[src/rtl/hazard_pkg.sv]
// Shared types and constants for the pipeline hazard sequencer.
package hazard_pkg;

  localparam int unsigned REG_W                 = 5;
  localparam int unsigned DEF_CNT_W             = 2;
  localparam int unsigned DEF_LOAD_BRANCH_STALL = 2;
  localparam int unsigned DEF_STAT_W            = 16;

  localparam logic [REG_W-1:0] REG_ZERO = 5'd0;

  typedef enum logic {
    RUN   = 1'b0,
    STALL = 1'b1
  } state_e;

endpackage

[src/rtl/pipeline_hazard_sequencer_if.sv]
// Pipeline-side signal bundle of the hazard sequencer; HAZARD_STATS_EN adds the stats outputs.
interface pipeline_hazard_sequencer_if
`ifdef HAZARD_STATS_EN
  #(parameter int unsigned STAT_W = hazard_pkg::DEF_STAT_W)
`endif
  ;
  import hazard_pkg::*;

  logic [REG_W-1:0] IF_ID_Rs;
  logic [REG_W-1:0] IF_ID_Rt;
  logic             id_uses_rt;
  logic             id_branch;
  logic             id_jr;
  logic             id_jump;
  logic             branch_taken;
  logic [REG_W-1:0] ID_EX_Rd;
  logic             ID_EX_RegWrite;
  logic             ID_EX_MemRead;
  logic [REG_W-1:0] EX_MEM_Rd;
  logic             EX_MEM_MemRead;
  logic             PCWrite;
  logic             IF_ID_Write;
  logic             IF_ID_Flush;
  logic             ControlZero;
  logic             stalling;
`ifdef HAZARD_STATS_EN
  logic [STAT_W-1:0] stall_cycles;
  logic [STAT_W-1:0] flush_count;
`endif

  modport master (
    output IF_ID_Rs, IF_ID_Rt, id_uses_rt, id_branch, id_jr, id_jump, branch_taken,
           ID_EX_Rd, ID_EX_RegWrite, ID_EX_MemRead, EX_MEM_Rd, EX_MEM_MemRead,
    input  PCWrite, IF_ID_Write, IF_ID_Flush, ControlZero, stalling
`ifdef HAZARD_STATS_EN
    , input stall_cycles, flush_count
`endif
  );

  modport slave (
    input  IF_ID_Rs, IF_ID_Rt, id_uses_rt, id_branch, id_jr, id_jump, branch_taken,
           ID_EX_Rd, ID_EX_RegWrite, ID_EX_MemRead, EX_MEM_Rd, EX_MEM_MemRead,
    output PCWrite, IF_ID_Write, IF_ID_Flush, ControlZero, stalling
`ifdef HAZARD_STATS_EN
    , output stall_cycles, flush_count
`endif
  );

endinterface

[src/rtl/hazard_reg_match.sv]
// Matches one producer destination against the ID instruction's source registers.
module hazard_reg_match
  import hazard_pkg::*;
(
  input  logic [REG_W-1:0] rd,
  input  logic             en,
  input  logic [REG_W-1:0] rs,
  input  logic [REG_W-1:0] rt,
  input  logic             rt_read,
  output logic             hit
);

  // $zero is never a real dependency
  assign hit = en && (rd != REG_ZERO) && ((rd == rs) || (rt_read && (rd == rt)));

endmodule

[src/rtl/pipeline_hazard_sequencer.sv]
// Stall/flush controller for a 5-stage pipeline with ID-resolved branches and jr.
// Optional saturating statistics counters under HAZARD_STATS_EN.
module pipeline_hazard_sequencer
  import hazard_pkg::*;
#(
  parameter int unsigned CNT_W             = DEF_CNT_W,
  parameter int unsigned LOAD_BRANCH_STALL = DEF_LOAD_BRANCH_STALL,
  parameter int unsigned STAT_W            = DEF_STAT_W
) (
  input logic                        Clk,
  input logic                        Rst,
  pipeline_hazard_sequencer_if.slave bus
);

  if ((LOAD_BRANCH_STALL == 0) || (LOAD_BRANCH_STALL > ((2 ** CNT_W) - 1))) begin : g_bad_lbs
    $error("LOAD_BRANCH_STALL must be in 1..2^CNT_W-1");
  end
  if (STAT_W == 0) begin : g_bad_stat_w
    $error("STAT_W must be non-zero");
  end

  state_e             state_q, state_d;
  logic [CNT_W-1:0]   cnt_q, cnt_d;
  logic [CNT_W-1:0]   need;
  logic               rt_read, id_consumer, redirect;
  logic               ex_ld_hit, ex_alu_hit, mem_ld_hit;
  logic               pc_write, if_id_write, if_id_flush, control_zero, stalling;

  assign rt_read     = bus.id_uses_rt | bus.id_branch;
  assign id_consumer = bus.id_branch | bus.id_jr;
  assign redirect    = bus.id_jump | bus.id_jr | (bus.id_branch & bus.branch_taken);

  hazard_reg_match u_ex_ld (
    .rd(bus.ID_EX_Rd), .en(bus.ID_EX_MemRead),
    .rs(bus.IF_ID_Rs), .rt(bus.IF_ID_Rt), .rt_read(rt_read), .hit(ex_ld_hit)
  );
  hazard_reg_match u_ex_alu (
    .rd(bus.ID_EX_Rd), .en(bus.ID_EX_RegWrite & ~bus.ID_EX_MemRead),
    .rs(bus.IF_ID_Rs), .rt(bus.IF_ID_Rt), .rt_read(rt_read), .hit(ex_alu_hit)
  );
  hazard_reg_match u_mem_ld (
    .rd(bus.EX_MEM_Rd), .en(bus.EX_MEM_MemRead),
    .rs(bus.IF_ID_Rs), .rt(bus.IF_ID_Rt), .rt_read(rt_read), .hit(mem_ld_hit)
  );

  // Required bubbles; the load-in-EX term always dominates the single-bubble terms
  always_comb begin
    need = '0;
    if ((ex_alu_hit | mem_ld_hit) & id_consumer) need = CNT_W'(1);
    if (ex_ld_hit) need = id_consumer ? CNT_W'(LOAD_BRANCH_STALL) : CNT_W'(1);
  end

  always_comb begin
    state_d      = state_q;
    cnt_d        = cnt_q;
    pc_write     = 1'b1;
    if_id_write  = 1'b1;
    if_id_flush  = 1'b0;
    control_zero = 1'b0;
    stalling     = 1'b0;
    if (Rst) begin
      pc_write     = 1'b0;
      if_id_write  = 1'b0;
      if_id_flush  = 1'b1;
      control_zero = 1'b1;
    end else begin
      case (state_q)
        RUN: begin
          if (need != '0) begin
            pc_write     = 1'b0;
            if_id_write  = 1'b0;
            control_zero = 1'b1;
            cnt_d        = need - CNT_W'(1);
            state_d      = (cnt_d != '0) ? STALL : RUN;
          end else if (redirect) begin
            if_id_flush = 1'b1;
          end
        end
        STALL: begin
          // Hazard inputs are ignored here; the counter alone ends the stall
          pc_write     = 1'b0;
          if_id_write  = 1'b0;
          control_zero = 1'b1;
          stalling     = 1'b1;
          cnt_d        = cnt_q - CNT_W'(1);
          if (cnt_q == CNT_W'(1)) state_d = RUN;
        end
        default: state_d = RUN;
      endcase
    end
  end

  always_ff @(posedge Clk) begin
    if (Rst) begin
      state_q <= RUN;
      cnt_q   <= '0;
    end else begin
      state_q <= state_d;
      cnt_q   <= cnt_d;
    end
  end

  assign bus.PCWrite     = pc_write;
  assign bus.IF_ID_Write = if_id_write;
  assign bus.IF_ID_Flush = if_id_flush;
  assign bus.ControlZero = control_zero;
  assign bus.stalling    = stalling;

`ifdef HAZARD_STATS_EN
  logic [STAT_W-1:0] stall_cycles_q, stall_cycles_d;
  logic [STAT_W-1:0] flush_count_q, flush_count_d;

  // Saturating event counters, idle while reset is held
  always_comb begin
    stall_cycles_d = stall_cycles_q;
    flush_count_d  = flush_count_q;
    if (!Rst && !pc_write && !(&stall_cycles_q)) stall_cycles_d = stall_cycles_q + STAT_W'(1);
    if (!Rst && if_id_flush && !(&flush_count_q)) flush_count_d = flush_count_q + STAT_W'(1);
  end

  always_ff @(posedge Clk) begin
    if (Rst) begin
      stall_cycles_q <= '0;
      flush_count_q  <= '0;
    end else begin
      stall_cycles_q <= stall_cycles_d;
      flush_count_q  <= flush_count_d;
    end
  end

  assign bus.stall_cycles = stall_cycles_q;
  assign bus.flush_count  = flush_count_q;
`endif

endmodule
[src/flat_wrapper.sv]
// flat-port wrapper written by rule: the top's interface ports become plain ports
module pipeline_hazard_sequencer_flat import hazard_pkg::*;
#(
  parameter int unsigned CNT_W             = DEF_CNT_W,
  parameter int unsigned LOAD_BRANCH_STALL = DEF_LOAD_BRANCH_STALL,
  parameter int unsigned STAT_W            = DEF_STAT_W
)
  (Clk, Rst, bus_IF_ID_Rs, bus_IF_ID_Rt, bus_id_uses_rt, bus_id_branch, bus_id_jr, bus_id_jump, bus_branch_taken, bus_ID_EX_Rd, bus_ID_EX_RegWrite, bus_ID_EX_MemRead, bus_EX_MEM_Rd, bus_EX_MEM_MemRead, bus_PCWrite, bus_IF_ID_Write, bus_IF_ID_Flush, bus_ControlZero, bus_stalling);
  pipeline_hazard_sequencer_if bus_i ();
  input logic Clk;
  input logic Rst;
  input wire logic [$bits(bus_i.IF_ID_Rs)-1:0] bus_IF_ID_Rs;
  input wire logic [$bits(bus_i.IF_ID_Rt)-1:0] bus_IF_ID_Rt;
  input wire logic [$bits(bus_i.id_uses_rt)-1:0] bus_id_uses_rt;
  input wire logic [$bits(bus_i.id_branch)-1:0] bus_id_branch;
  input wire logic [$bits(bus_i.id_jr)-1:0] bus_id_jr;
  input wire logic [$bits(bus_i.id_jump)-1:0] bus_id_jump;
  input wire logic [$bits(bus_i.branch_taken)-1:0] bus_branch_taken;
  input wire logic [$bits(bus_i.ID_EX_Rd)-1:0] bus_ID_EX_Rd;
  input wire logic [$bits(bus_i.ID_EX_RegWrite)-1:0] bus_ID_EX_RegWrite;
  input wire logic [$bits(bus_i.ID_EX_MemRead)-1:0] bus_ID_EX_MemRead;
  input wire logic [$bits(bus_i.EX_MEM_Rd)-1:0] bus_EX_MEM_Rd;
  input wire logic [$bits(bus_i.EX_MEM_MemRead)-1:0] bus_EX_MEM_MemRead;
  output wire logic [$bits(bus_i.PCWrite)-1:0] bus_PCWrite;
  output wire logic [$bits(bus_i.IF_ID_Write)-1:0] bus_IF_ID_Write;
  output wire logic [$bits(bus_i.IF_ID_Flush)-1:0] bus_IF_ID_Flush;
  output wire logic [$bits(bus_i.ControlZero)-1:0] bus_ControlZero;
  output wire logic [$bits(bus_i.stalling)-1:0] bus_stalling;
  assign bus_i.IF_ID_Rs = bus_IF_ID_Rs;
  assign bus_i.IF_ID_Rt = bus_IF_ID_Rt;
  assign bus_i.id_uses_rt = bus_id_uses_rt;
  assign bus_i.id_branch = bus_id_branch;
  assign bus_i.id_jr = bus_id_jr;
  assign bus_i.id_jump = bus_id_jump;
  assign bus_i.branch_taken = bus_branch_taken;
  assign bus_i.ID_EX_Rd = bus_ID_EX_Rd;
  assign bus_i.ID_EX_RegWrite = bus_ID_EX_RegWrite;
  assign bus_i.ID_EX_MemRead = bus_ID_EX_MemRead;
  assign bus_i.EX_MEM_Rd = bus_EX_MEM_Rd;
  assign bus_i.EX_MEM_MemRead = bus_EX_MEM_MemRead;
  assign bus_PCWrite = bus_i.PCWrite;
  assign bus_IF_ID_Write = bus_i.IF_ID_Write;
  assign bus_IF_ID_Flush = bus_i.IF_ID_Flush;
  assign bus_ControlZero = bus_i.ControlZero;
  assign bus_stalling = bus_i.stalling;
  pipeline_hazard_sequencer #(.CNT_W(CNT_W), .LOAD_BRANCH_STALL(LOAD_BRANCH_STALL), .STAT_W(STAT_W)) u_core (.Clk(Clk), .Rst(Rst), .bus(bus_i));
endmodule
[config.mk]
export PLATFORM = ihp-sg13g2
export DESIGN_NAME = pipeline_hazard_sequencer_flat
export DESIGN_NICKNAME = d
export VERILOG_FILES = /design/src/rtl/hazard_pkg.sv /design/src/rtl/pipeline_hazard_sequencer_if.sv /design/src/rtl/hazard_reg_match.sv /design/src/rtl/pipeline_hazard_sequencer.sv /design/src/flat_wrapper.sv
export SDC_FILE = /design/constraint.sdc
export NUM_CORES = 1
export LEC_CHECK = 0
export ABC_AREA = 1
export BUFFER_PORTS_ARGS = -buffer_cell sg13g2_buf_2
export CAP_MARGIN = 20
export CORE_AREA = 25 25 88 91
export DETAILED_ROUTE_END_ITERATION = 7
export DIE_AREA = 0 0 113 116
export GPL_ROUTABILITY_DRIVEN = 0
export PLACE_DENSITY_LB_ADDON = 0.25
export SYNTH_ARGS = -nofsm -noshare
export SYNTH_HDL_FRONTEND = slang
export SYNTH_SLANG_ARGS = --single-unit
[constraint.sdc]
create_clock -name Clk -period 2.6 [get_ports Clk]
set_clock_uncertainty 0.05 [all_clocks]
set_input_delay 0.52 -clock Clk [delete_from_list [all_inputs] [get_ports Clk]]
set_output_delay 0.52 -clock Clk [all_outputs]
set_load 0.1 [all_outputs]
After elaboration in Yosys (flattened, before gate mapping)
Cells that the tools add are included.

word-level totals
  register bits after elaboration = 3
  output and inout port bits = 5
  bits of input ports = 30
  word-level logic and storage cells = 55

operators by class
  reductions and logical operators = 14
  muxes and demuxes = 21
  bitwise operators = 10
  equality and inequality tests = 6
  add/subtract/negate cells = 2

operators by type and width
  cell                                                  number
  equality test 5 bit                                   4
  2-to-1 mux 1 bit                                      14
  nonzero test 5 bit                                    2
  logical AND 1 bit                                     8
  2-to-1 mux 2 bit                                      3
  one-hot mux 1 bit (2 select lines)                    3
  bitwise OR 1 bit                                      5
  one-hot mux 2 bit (2 select lines)                    1
  nonzero test 2 bit                                    2
  subtractor 2 x 1 -> 2 bit (second input constant)     2
  AND 1 bit                                             3
  equality test 2 x 1 -> 1 bit (second input constant)  1
  logical OR 1 bit                                      2
  != test 2 x 1 -> 1 bit (second input constant)        1
  inverter 1 bit                                        2

Logic depth before layout (Yosys ltp)
Gate-level depths: netlist (run 1).

  depth after elaboration = 13
  mapped depth = 12
  gate-level depth less buffers = 12

Hierarchy
Synthesis (run 1) repeated with hierarchy kept, for this count alone.

unflattened totals
  cell total of the unflattened synthesis = 145
  area, all modules = 1409.8 um^2

modules (own cells, without submodules)
  module                     seq. area each (um^2)  cells an instance  instances  area an instance (um^2)
  hazard_reg_match           0.0                    34                 3          313.9
  pipeline_hazard_sequencer  147.0                  43                 1          468.1

Least setup slack after synthesis (run 1)
No wires, ideal clock.

  kind = input port to output port
  from = input bus_id_uses_rt
  to = output bus_PCWrite
  path slack = 272 ps
  buffers on the path = 1
  stages = 11
  data required time = 2030 ps
  arrival time = 1758 ps
  path through = or2_1 > nand2_1 > nor2_1 > nand2_1 > nand2_2 > nand2_2 > nand2_2 > nand2_2 > nand2_2 > nor2_2 > buf_1

on the way
  longest elaborated chain between the ends = 12
  elaborated cells between the ends (all ways) = 16
  classes of those cells = mux (5); bitwise (3); reduce/logical (8)

ends and longest elaborated chain
  what                                    line                             RTL
  from (decl)                             flat_wrapper.sv:14               input wire logic [$bits(bus_i.id_uses_rt)-1:0] bus_id_uses_rt;
  bitwise OR 1 bit (*)                    pipeline_hazard_sequencer.sv:29  assign rt_read = bus.id_uses_rt | bus.id_branch;
  logical AND 1 bit                       hazard_reg_match.sv:14           assign hit = en && (rd != REG_ZERO) && ((rd == rs) || (rt_read && (rd == rt)));
  logical OR 1 bit                        hazard_reg_match.sv:14
  logical AND 1 bit                       hazard_reg_match.sv:14
  bitwise OR 1 bit                        pipeline_hazard_sequencer.sv:49  if ((ex_alu_hit | mem_ld_hit) & id_consumer) need = CNT_W'(1);
  AND 1 bit                               pipeline_hazard_sequencer.sv:49
  2-to-1 mux 1 bit                        pipeline_hazard_sequencer.sv:49
  2-to-1 mux 2 bit (*)                    pipeline_hazard_sequencer.sv:50  if (ex_ld_hit) need = id_consumer ? CNT_W'(LOAD_BRANCH_STALL) : CNT_W'(1);
  nonzero test 2 bit (*)                  pipeline_hazard_sequencer.sv:69  if (need != '0) begin
  2-to-1 mux 1 bit (*)                    --
  one-hot mux 1 bit (2 select lines) (*)  --
  2-to-1 mux 1 bit (*)                    --
  to (decl)                               flat_wrapper.sv:24               output wire logic [$bits(bus_i.PCWrite)-1:0] bus_PCWrite;

Every way passes the cells marked *; elsewhere a longest branch is shown, timed or not.

Worst setup path in the final report (run 1)
  from = input bus_id_branch
  to = output bus_IF_ID_Flush

on the way
  longest elaborated chain between the ends = 12
  elaborated cells between the ends (all ways) = 21
  classes of those cells = mux (7); bitwise (6); reduce/logical (8)

ends and longest elaborated chain
  what                  line                             RTL
  from (decl)           flat_wrapper.sv:15               input wire logic [$bits(bus_i.id_branch)-1:0] bus_id_branch;
  bitwise OR 1 bit      pipeline_hazard_sequencer.sv:29
  logical AND 1 bit     hazard_reg_match.sv:14
  logical OR 1 bit      hazard_reg_match.sv:14
  logical AND 1 bit     hazard_reg_match.sv:14
  bitwise OR 1 bit      pipeline_hazard_sequencer.sv:49
  AND 1 bit             pipeline_hazard_sequencer.sv:49
  2-to-1 mux 1 bit      pipeline_hazard_sequencer.sv:49
  2-to-1 mux 2 bit      pipeline_hazard_sequencer.sv:50
  nonzero test 2 bit    pipeline_hazard_sequencer.sv:69
  2-to-1 mux 1 bit (*)  pipeline_hazard_sequencer.sv:69
  2-to-1 mux 1 bit (*)  pipeline_hazard_sequencer.sv:67  case (state_q)
  2-to-1 mux 1 bit (*)  pipeline_hazard_sequencer.sv:61  if (Rst) begin
  to (decl)             flat_wrapper.sv:26               output wire logic [$bits(bus_i.IF_ID_Flush)-1:0] bus_IF_ID_Flush;

Marked as above.

==> results_dict.tcl, run 1 <==
set metrics [dict create \
    drtPass1Iterations 4 \
    io_pins 35 \
    wl_mm 2.699 \
    cts-root-buf "buf_2" \
    cts_made_buffers 3 \
    rsz0062_at_grt "no" \
    dp_hpwl_mm 2.495 \
    vias 590 \
    grt_pass1_wl_mm 4.017 \
    cts_setup_buffers 0 \
    start_util 0.2425 \
    ctsResizeCount 0 \
    cts_hold_buf 0 \
    seq_power_share 0.358 \
    synth.area.mux_share 0 \
    p_int_uw 120.8 \
    nFillCells 301 \
    h-tree-depth 1 \
    syn_to_final_growth_pct 35.82 \
    wire_per_inst_um 21.42 \
    syn_area_um2 972.5 \
    die-area_um2 13110 \
    cts_tree "built" \
    coreArea_um2 4010 \
    critPathKind "in -> out" \
    path_clk_slew_ns 0.03 \
    required_ns 2.03 \
    grt_max_degree 6 \
    synth_comb_area_leader "simple AND/OR/NAND/NOR gates" \
    drt_iter0_markers 22 \
    clkPwrFrac 0.204 \
    synth_xor_area_frac 0.2836 \
    p_sw_uw 62.25 \
    utilization 0.3294 \
    min-delay-path-class "reg -> reg" \
    p_sw_frac 0.3397 \
    hold_viol_final 0 \
    chipHeight_um 116 \
    syn_inst 87 \
    fmax_mhz 503.4 \
    slew_headroom 0.9132 \
    rows 17 \
    stdcell_count 126 \
    die_x_um 113 \
    synth_cell_types 22 \
    nets 157 \
    synth-compound-area-share 0.08955 \
    cp-start-kind "input port" \
    drive_gt1_frac 0.3968 \
    powerDensity_nw_per_um2 138.7 \
    irDropWorstVdd_v 0.001538 \
    num_tap_cells 0 \
    leakage_nw 169.3 \
    tns_ns 0 \
    drv_fanout 0 \
    synth-seq-cells 3 \
    drv_slew 0 \
    min_period_ns 1.986 \
    min_period_over_period 0.7640 \
    track_usage 0.02935 \
    synth_area_per_cell_um2 11.18 \
    clock_latency_ns 0.13 \
    crit_path_end_kind "output pin" \
    p_comb_frac 0.438 \
    drv_cap 0 \
    status "completed" \
    grt-ovfl-total 0 \
    n_antenna_cell 0 \
    antenna_found_initial 0 \
    cts_max_path_buffers 2 \
    final-setup-viol-count 0 \
    place.port_buffers 34 \
    cts_sinks 3 \
    grt_pass1_vias 629 \
    placed_cells 122 \
    worstPathArrival_ns 1.42 \
    drc 0 \
    synthSimpleGateAreaFrac 0.4086 \
    viasPerCell 4.683 \
    ant_nets 0 \
    totalPowerFinal_uw 183.3 \
    tightest_slew_ns 0.2177 \
    synth_sequential_area_ratio 0.1511 \
    synth_warnings 1 \
    critPathMaxFanout 3 \
]
## registers in the layout, summed over array words and instances (netlist names)
name            count
u_core.state_q      1
u_core.cnt_q        2
## critical path: stages
cell and delay (ns):
buf_2 0.07, or2_1 0.12, o21ai_1 0.05, nor2_1 0.05, nand2_1 0.04, nand2_1 0.05
nand2_1 0.05, nand2_2 0.06, nand2_2 0.04, nand2_2 0.06, o21ai_1 0.09, buf_2 0.23
## Yosys cell counts
| master | count | area (um^2) |
|---|---|---|
| nand2_1 | 16 | 116.1 |
| xnor2_1 | 13 | 188.7 |
| nor2_1 | 11 | 79.83 |
| inv_1 | 8 | 43.55 |
| nand2_2 | 6 | 65.32 |
| xor2_1 | 6 | 87.09 |
| a21oi_1 | 5 | 45.36 |
| dfrbpq_1 | 3 | 147.0 |
| o21ai_1 | 3 | 27.22 |
| nand2b_1 | 2 | 18.14 |
| nor2_2 | 2 | 21.77 |
| or2_1 | 2 | 18.14 |
| a21oi_2 | 1 | 14.52 |
| buf_1 | 1 | 7.258 |
| inv_2 | 1 | 7.258 |
| nand3_1 | 1 | 9.072 |
| nor2b_1 | 1 | 9.072 |
| nor2b_2 | 1 | 12.70 |
| nor3_1 | 1 | 9.072 |
| nor3_2 | 1 | 16.33 |
| nor4_2 | 1 | 21.77 |
| tiehi | 1 | 7.258 |
## path summary, 6_finish.rpt
| path | slack (ns) | endpoint | from | cells after the start |
|---|---|---|---|---|
| max | 0.61 | bus_IF_ID_Flush | bus_id_branch | 12 |
| min | 0.24 | u_core.state_q$_SDFF_PP0_ | u_core.cnt_q[1]$_SDFFE_PP0P_ | 2 |
| max reg2reg | 1.88 | u_core.cnt_q[1]$_SDFFE_PP0P_ | u_core.state_q$_SDFF_PP0_ | 4 |
| min reg2reg | 0.24 | u_core.state_q$_SDFF_PP0_ | u_core.cnt_q[1]$_SDFFE_PP0P_ | 2 |
## cells in the final DEF (no fill, tap or decap), drive strengths merged
cell	synthesis	layout
or2	2	2
nor4	1	1
nor2b	2	2
buf	1	37
xor2	6	6
o21ai	3	3
tiehi	1	3
nand3	1	1
nand2b	2	2
a21oi	6	6
inv	9	10
dfrbpq	3	3
xnor2	13	13
nand2	22	22
nor2	13	13
nor3	2	2
## cells by family (layout without fill, tap and decap cells)
family                 Yosys count  after routing
AND/OR/NAND/NOR                 45             45
other                            1              3
flip-flops                       3              3
XOR/XNOR                        19             19
AO/OA/AOI/OAI                    9              9
buffers and inverters           10             47
## layer usage
| layer | wire length [um] | GRT usage |
|---|---|---|
| Metal2 | 1324 | 0.06399 |
| Metal3 | 1359 | 0.05403 |
| Metal4 | 15 | 0 |
| Metal5 | 0 | 0 |
## power groups by stage
| stage | clock (mW) | sequential [mW] | combinational [mW] |
|---|---|---|---|
| 3_5_place_dp | 0 | 0.0662 | 0.0807 |
| 3_3_place_gp | 0 | 0.0662 | 0.0806 |
| 4_1_cts | 0.0389 | 0.0656 | 0.0812 |
| 2_1_floorplan | 0 | 0.0660 | 0.0508 |
| 6_report | 0.0373 | 0.0656 | 0.0803 |
| 5_1_grt | 0.0443 | 0.0657 | 0.0878 |
## stage by stage
step | cell area (um^2) | hold WS, ns | setup slack, ns
2_1_floorplan | 987.0 | 0.2211 | 0.2720
3_3_place_gp | 1288 | 0.2447 | 0.5952
3_5_place_dp | 1288 | 0.2454 | 0.5869
4_1_cts | 1321 | 0.2497 | 0.5859
5_1_grt | 1321 | 0.2741 | 0.4585
6_report | 1321 | 0.2423 | 0.6135
## area by class of cell
type | count | area (um^2) | share of cell area
Tie cell | 3 | 21.77 | 0.01648
Inverter | 9 | 50.80 | 0.03846
Clock inverter | 1 | 5.443 | 0.004121
Timing Repair Buffer | 34 | 308.4 | 0.2335
Multi-Input combinational cell | 73 | 760.2 | 0.5756
Clock buffer | 3 | 27.22 | 0.02060
Sequential cell | 3 | 147.0 | 0.1113
(Power assumes the default switching activity.)
==> run 2: changes to the inputs <==
==> constraint.sdc (replaced) <==
create_clock -name Clk -period 1.83 [get_ports Clk]
set_clock_uncertainty 0.05 [all_clocks]
set_input_delay 0.366 -clock Clk [delete_from_list [all_inputs] [get_ports Clk]]
set_output_delay 0.366 -clock Clk [all_outputs]
set_load 0.1 [all_outputs]
==> results_dict.tcl, run 2 (synthesized netlist as in run 1, its figures left out) <==
set metrics [dict create \
    h-tree-depth 1 \
    worst_slack_ns 0.1270 \
    powerDensity_nw_per_um2 199.0 \
    viasPerCell 4.516 \
    drt_iter0_markers 38 \
    ctsResizeCount 0 \
    antenna_found_initial 0 \
    place.port_buffers 34 \
    track_usage 0.02912 \
    required_ns 1.41 \
    largest_register_ffs 2 \
    holdPathEnd "u_core.state_q$_SDFF_PP0_" \
    reg.largest.list "u_core.cnt_q x2, u_core.state_q x1" \
    rr_worst_depth 4 \
    utilization 0.3294 \
    syn_to_final_growth_pct 35.82 \
    cp-start-kind "input port" \
    r2r_end "u_core.cnt_q[1]$_SDFFE_PP0P_" \
    tightest_slew_ns 0.2180 \
    start_util 0.2425 \
    wire_per_inst_um 21.47 \
    irDropWorstVdd_v 0.001354 \
    nets 157 \
    io_pins 35 \
    path_clk_slew_ns 0.03 \
    grt_pass1_vias 630 \
    drv_slew 0 \
    fmax_mhz 587.2 \
    num_tap_cells 0 \
    min_period_ns 1.703 \
    ant_nets 0 \
    cts_setup_buffers 0 \
    rrSetupSlack_ns 1.10 \
    final-setup-viol-count 0 \
    rows 17 \
    cts-root-buf "buf_2" \
    tns_ns 0 \
    drtPass1Iterations 4 \
    status "completed" \
    hold_viol_final 0 \
    critPathKind "in -> out" \
    dp_hpwl_mm 2.512 \
    top_register "u_core.cnt_q" \
    drv_fanout 0 \
    cts_sinks 3 \
    die-area_um2 13110 \
    r2r_start "u_core.state_q$_SDFF_PP0_" \
    cts_made_buffers 3 \
    cts_hold_buf 0 \
    leakage_nw 166.5 \
    nFillCells 316 \
    critPathMaxFanout 3 \
    coreArea_um2 4010 \
    grt_max_degree 6 \
    n_antenna_cell 0 \
    fin_area_um2 1321 \
    drive_gt1_frac 0.3968 \
    vias 569 \
    final_common_cell "buf_2" \
    dp_slack_ns 0.1111 \
    worstPathArrival_ns 1.29 \
    wl_mm 2.705 \
    drc 0 \
    most-common-layout-cells "37 x buf_2, 16 x nand2_1, 13 x xnor2_1" \
    chipHeight_um 116 \
    whs_ns 0.2441 \
    slew_headroom 0.9131 \
    cts_tree "built" \
    hold_depth 2 \
    cts_max_path_buffers 2 \
    clock_latency_ns 0.14 \
    die_x_um 113 \
    min-delay-path-class "reg -> reg" \
    drv_cap 0 \
    min-delay-start "u_core.cnt_q[1]$_SDFFE_PP0P_" \
    min_period_over_period 0.9306 \
    crit_path_end_kind "output pin" \
    placed_area_um2 1288 \
    grt-ovfl-total 0 \
    grt_pass1_wl_mm 4.053 \
    rsz0062_at_grt "no" \
]
-- run 2: cell counts in the layout (fill, tap and decap cells not counted) --
Identical to the previous run, type by type.
-- run 2: how the worst max path moves through the flow --
stage | start | to | slack [ns] | depth (start not counted)
floorplan | bus_ID_EX_Rd[0] | bus_IF_ID_Flush | -0.15 | 8
global placement | bus_ID_EX_Rd[1] | bus_IF_ID_Flush | 0.13 | 10
detailed placement | bus_ID_EX_Rd[1] | bus_IF_ID_Flush | 0.11 | 10
CTS | bus_ID_EX_Rd[1] | bus_IF_ID_Flush | 0.11 | 10
global route | bus_ID_EX_Rd[1] | bus_IF_ID_Flush | 0.02 | 10
finish | bus_ID_EX_Rd[1] | bus_IF_ID_Flush | 0.13 | 10
-- run 2: layer usage --
metal / up-vias / wire [um] / GRT usage
Metal5: - / 0 / 0
Metal4: 0 / 15 / 0
Metal3: 5 / 1186 / 0.04591
Metal2: 223 / 1503 / 0.07314
Metal1: 341 / - / -
-- run 2: metrics by stage --
stage	instances	total power, mW
finish	126	0.2629
global route	126	0.2797
CTS	126	0.2644
detailed placement	122	0.2099
global placement	122	0.2087
floorplan	89	0.1664
-- run 2: final cells by class --
type / count / area (um^2) / share of cell area
Sequential cell: 3 / 147.0 / 0.1113
Multi-Input combinational cell: 73 / 760.2 / 0.5756
Inverter: 9 / 50.80 / 0.03846
Clock buffer: 3 / 27.22 / 0.02060
Tie cell: 3 / 21.77 / 0.01648
Clock inverter: 1 / 5.443 / 0.004121
Timing Repair Buffer: 34 / 308.4 / 0.2335
-- run 2: worst max-delay path, cell delays in order --
cell and delay [ns]:
buf_2 0.08, or2_1 0.12, nor4_2 0.12, nor2_1 0.07, nand2_2 0.05, nand2_2 0.05, nand2_2 0.05, nand2_2 0.06
o21ai_1 0.09, buf_2 0.23
-- run 2: power by group --
group	switching [mW]	internal [mW]	total [mW]
sequential	0.00100	0.0922	0.0932
combinational	0.0693	0.0460	0.115
clock	0.0206	0.0335	0.0543
total	0.0910	0.172	0.263
==> run 3: changes to the inputs <==
--- a/config.mk
+++ b/config.mk
@@ -8,9 +8,11 @@
 export ABC_AREA = 1
 export BUFFER_PORTS_ARGS = -buffer_cell sg13g2_buf_2
 export CAP_MARGIN = 20
-export CORE_AREA = 25 25 88 91
+export CELL_PAD_IN_SITES_DETAIL_PLACEMENT = 0
+export CELL_PAD_IN_SITES_GLOBAL_PLACEMENT = 2
+export CORE_MARGIN = 25
+export CORE_UTILIZATION = 24
 export DETAILED_ROUTE_END_ITERATION = 7
-export DIE_AREA = 0 0 113 116
 export GPL_ROUTABILITY_DRIVEN = 0
 export PLACE_DENSITY_LB_ADDON = 0.25
 export SYNTH_ARGS = -nofsm -noshare
==> results_dict.tcl, run 3 (synthesized netlist as in run 1, its figures left out) <==
set metrics [dict create \
    place.port_buffers 34 \
    min-delay-path-class "reg -> reg" \
    rrSetupSlack_ns 1.12 \
    antenna_found_initial 0 \
    totalPowerFinal_uw 260.5 \
    start_util 0.2557 \
    reg.largest.list "u_core.cnt_q x2, u_core.state_q x1" \
    irDropWorstVdd_v 0.001369 \
    leakage_nw 155.9 \
    dr_wl_metal4_um 3 \
    cp-start-kind "input port" \
    drv_cap 0 \
    wl_mm 2.621 \
    syn_to_final_growth_pct 35.82 \
    drtPass1Iterations 3 \
    grt-ovfl-total 0 \
    worstPathArrival_ns 1.29 \
    largest_register_ffs 2 \
    num_tap_cells 0 \
    grt_pass1_vias 636 \
    min_period_over_period 0.9297 \
    io_pins 35 \
    slew_headroom 0.9121 \
    critPathMaxFanout 3 \
    top_register "u_core.cnt_q" \
    rr_worst_depth 4 \
    metal3_length_mm 1.000 \
    cts_hold_buf 0 \
    vias 561 \
    hold_depth 2 \
    hold_viol_final 0 \
    cts_setup_buffers 0 \
    grt_max_degree 6 \
    path_clk_slew_ns 0.03 \
    drt_iter0_markers 15 \
    critPathKind "in -> out" \
    clock_latency_ns 0.13 \
    tns_ns 0 \
    drive_gt1_frac 0.3968 \
    nets 157 \
    wl_metal2_mm 1.617 \
    most-common-layout-cells "37 x buf_2, 16 x nand2_1, 13 x xnor2_1" \
    holdPathEnd "u_core.state_q$_SDFF_PP0_" \
    fmax_mhz 587.8 \
    status "completed" \
    coreArea_um2 3803 \
    min-delay-start "u_core.cnt_q[1]$_SDFFE_PP0P_" \
    die-area_um2 12920 \
    dp_hpwl_mm 2.442 \
    cts-root-buf "buf_2" \
    final_common_cell "buf_2" \
    n_antenna_cell 0 \
    drc 0 \
    final-setup-viol-count 0 \
    crit_path_end_kind "output pin" \
    ant_nets 0 \
    grt_pass1_wl_mm 4.154 \
    cts_made_buffers 3 \
    rows 16 \
    drv_slew 0 \
    die_x_um 113.7 \
    cts_sinks 3 \
    h-tree-depth 1 \
    chipHeight_um 113.7 \
    r2r_end "u_core.cnt_q[1]$_SDFFE_PP0P_" \
    stdcell_count 126 \
    viasPerCell 4.452 \
    tightest_slew_ns 0.2205 \
    cts_max_path_buffers 2 \
    wire_per_inst_um 20.80 \
    nFillCells 283 \
    powerDensity_nw_per_um2 197.2 \
    placed_cells 122 \
    rsz0062_at_grt "no" \
    required_ns 1.41 \
    drv_fanout 0 \
    track_usage 0.03070 \
    ctsResizeCount 0 \
    r2r_start "u_core.state_q$_SDFF_PP0_" \
    min_period_ns 1.701 \
    cts_tree "built" \
]
## run 3: cell counts in the layout (fill, tap and decap cells not counted)
Identical to the previous run, type by type.
## run 3: worst max path at each step
stage	slack, ns	start	cells past startpoint	to
global route	0.002	bus_ID_EX_Rd[2]	13	bus_ControlZero
detailed placement	0.12	bus_ID_EX_Rd[0]	10	bus_IF_ID_Flush
finish	0.13	bus_ID_EX_Rd[2]	13	bus_ControlZero
floorplan	-0.15	bus_ID_EX_Rd[0]	8	bus_IF_ID_Flush
global placement	0.12	bus_ID_EX_Rd[0]	10	bus_IF_ID_Flush
CTS	0.12	bus_ID_EX_Rd[0]	10	bus_IF_ID_Flush
## run 3: where the power goes
part	switching, mW	internal, mW
logic	0.0678	0.0460
registers	0.000907	0.0922
clock network	0.0199	0.0335
## run 3: area by class of cell
type,count,area [um^2],area share
timing repair buffer,34,308.4,0.2335
multi-input combinational,73,760.2,0.5756
tie,3,21.77,0.01648
inverter,9,50.80,0.03846
sequential,3,147.0,0.1113
clock buffer,3,27.22,0.02060
clock inverter,1,5.443,0.004121
## run 3: layer usage
metal   up-vias  share of wire  global-route usage
Metal1      343              -                   -
Metal2      216           0.62             0.08487
Metal3        2           0.38             0.04308
Metal4        0         0.0011                   0
Metal5        -              0                   0
## run 3: metrics by stage
step | area, um^2 | utilization | setup WS [ns] | hold slack, ns
3_5_place_dp | 1288 | 0.3387 | 0.1171 | 0.2432
4_1_cts | 1321 | 0.3473 | 0.1161 | 0.2482
3_3_place_gp | 1288 | 0.3387 | 0.1229 | 0.2462
2_1_floorplan | 988.8 | - | -0.1509 | 0.2211
6_report | 1321 | 0.3473 | 0.1286 | 0.2436
5_1_grt | 1321 | 0.3473 | 0.001580 | 0.2692
## run 3: worst max-delay path, stage by stage
cell	delay [ns]
buf_2	0.08
xnor2_1	0.10
nand2_1	0.06
nor2_1	0.08
nand2_1	0.07
nand2_2	0.05
nand2_2	0.06
nand2_2	0.04
nand2_2	0.07
nand2_2	0.05
nor2_2	0.04
inv_2	0.03
buf_2	0.20
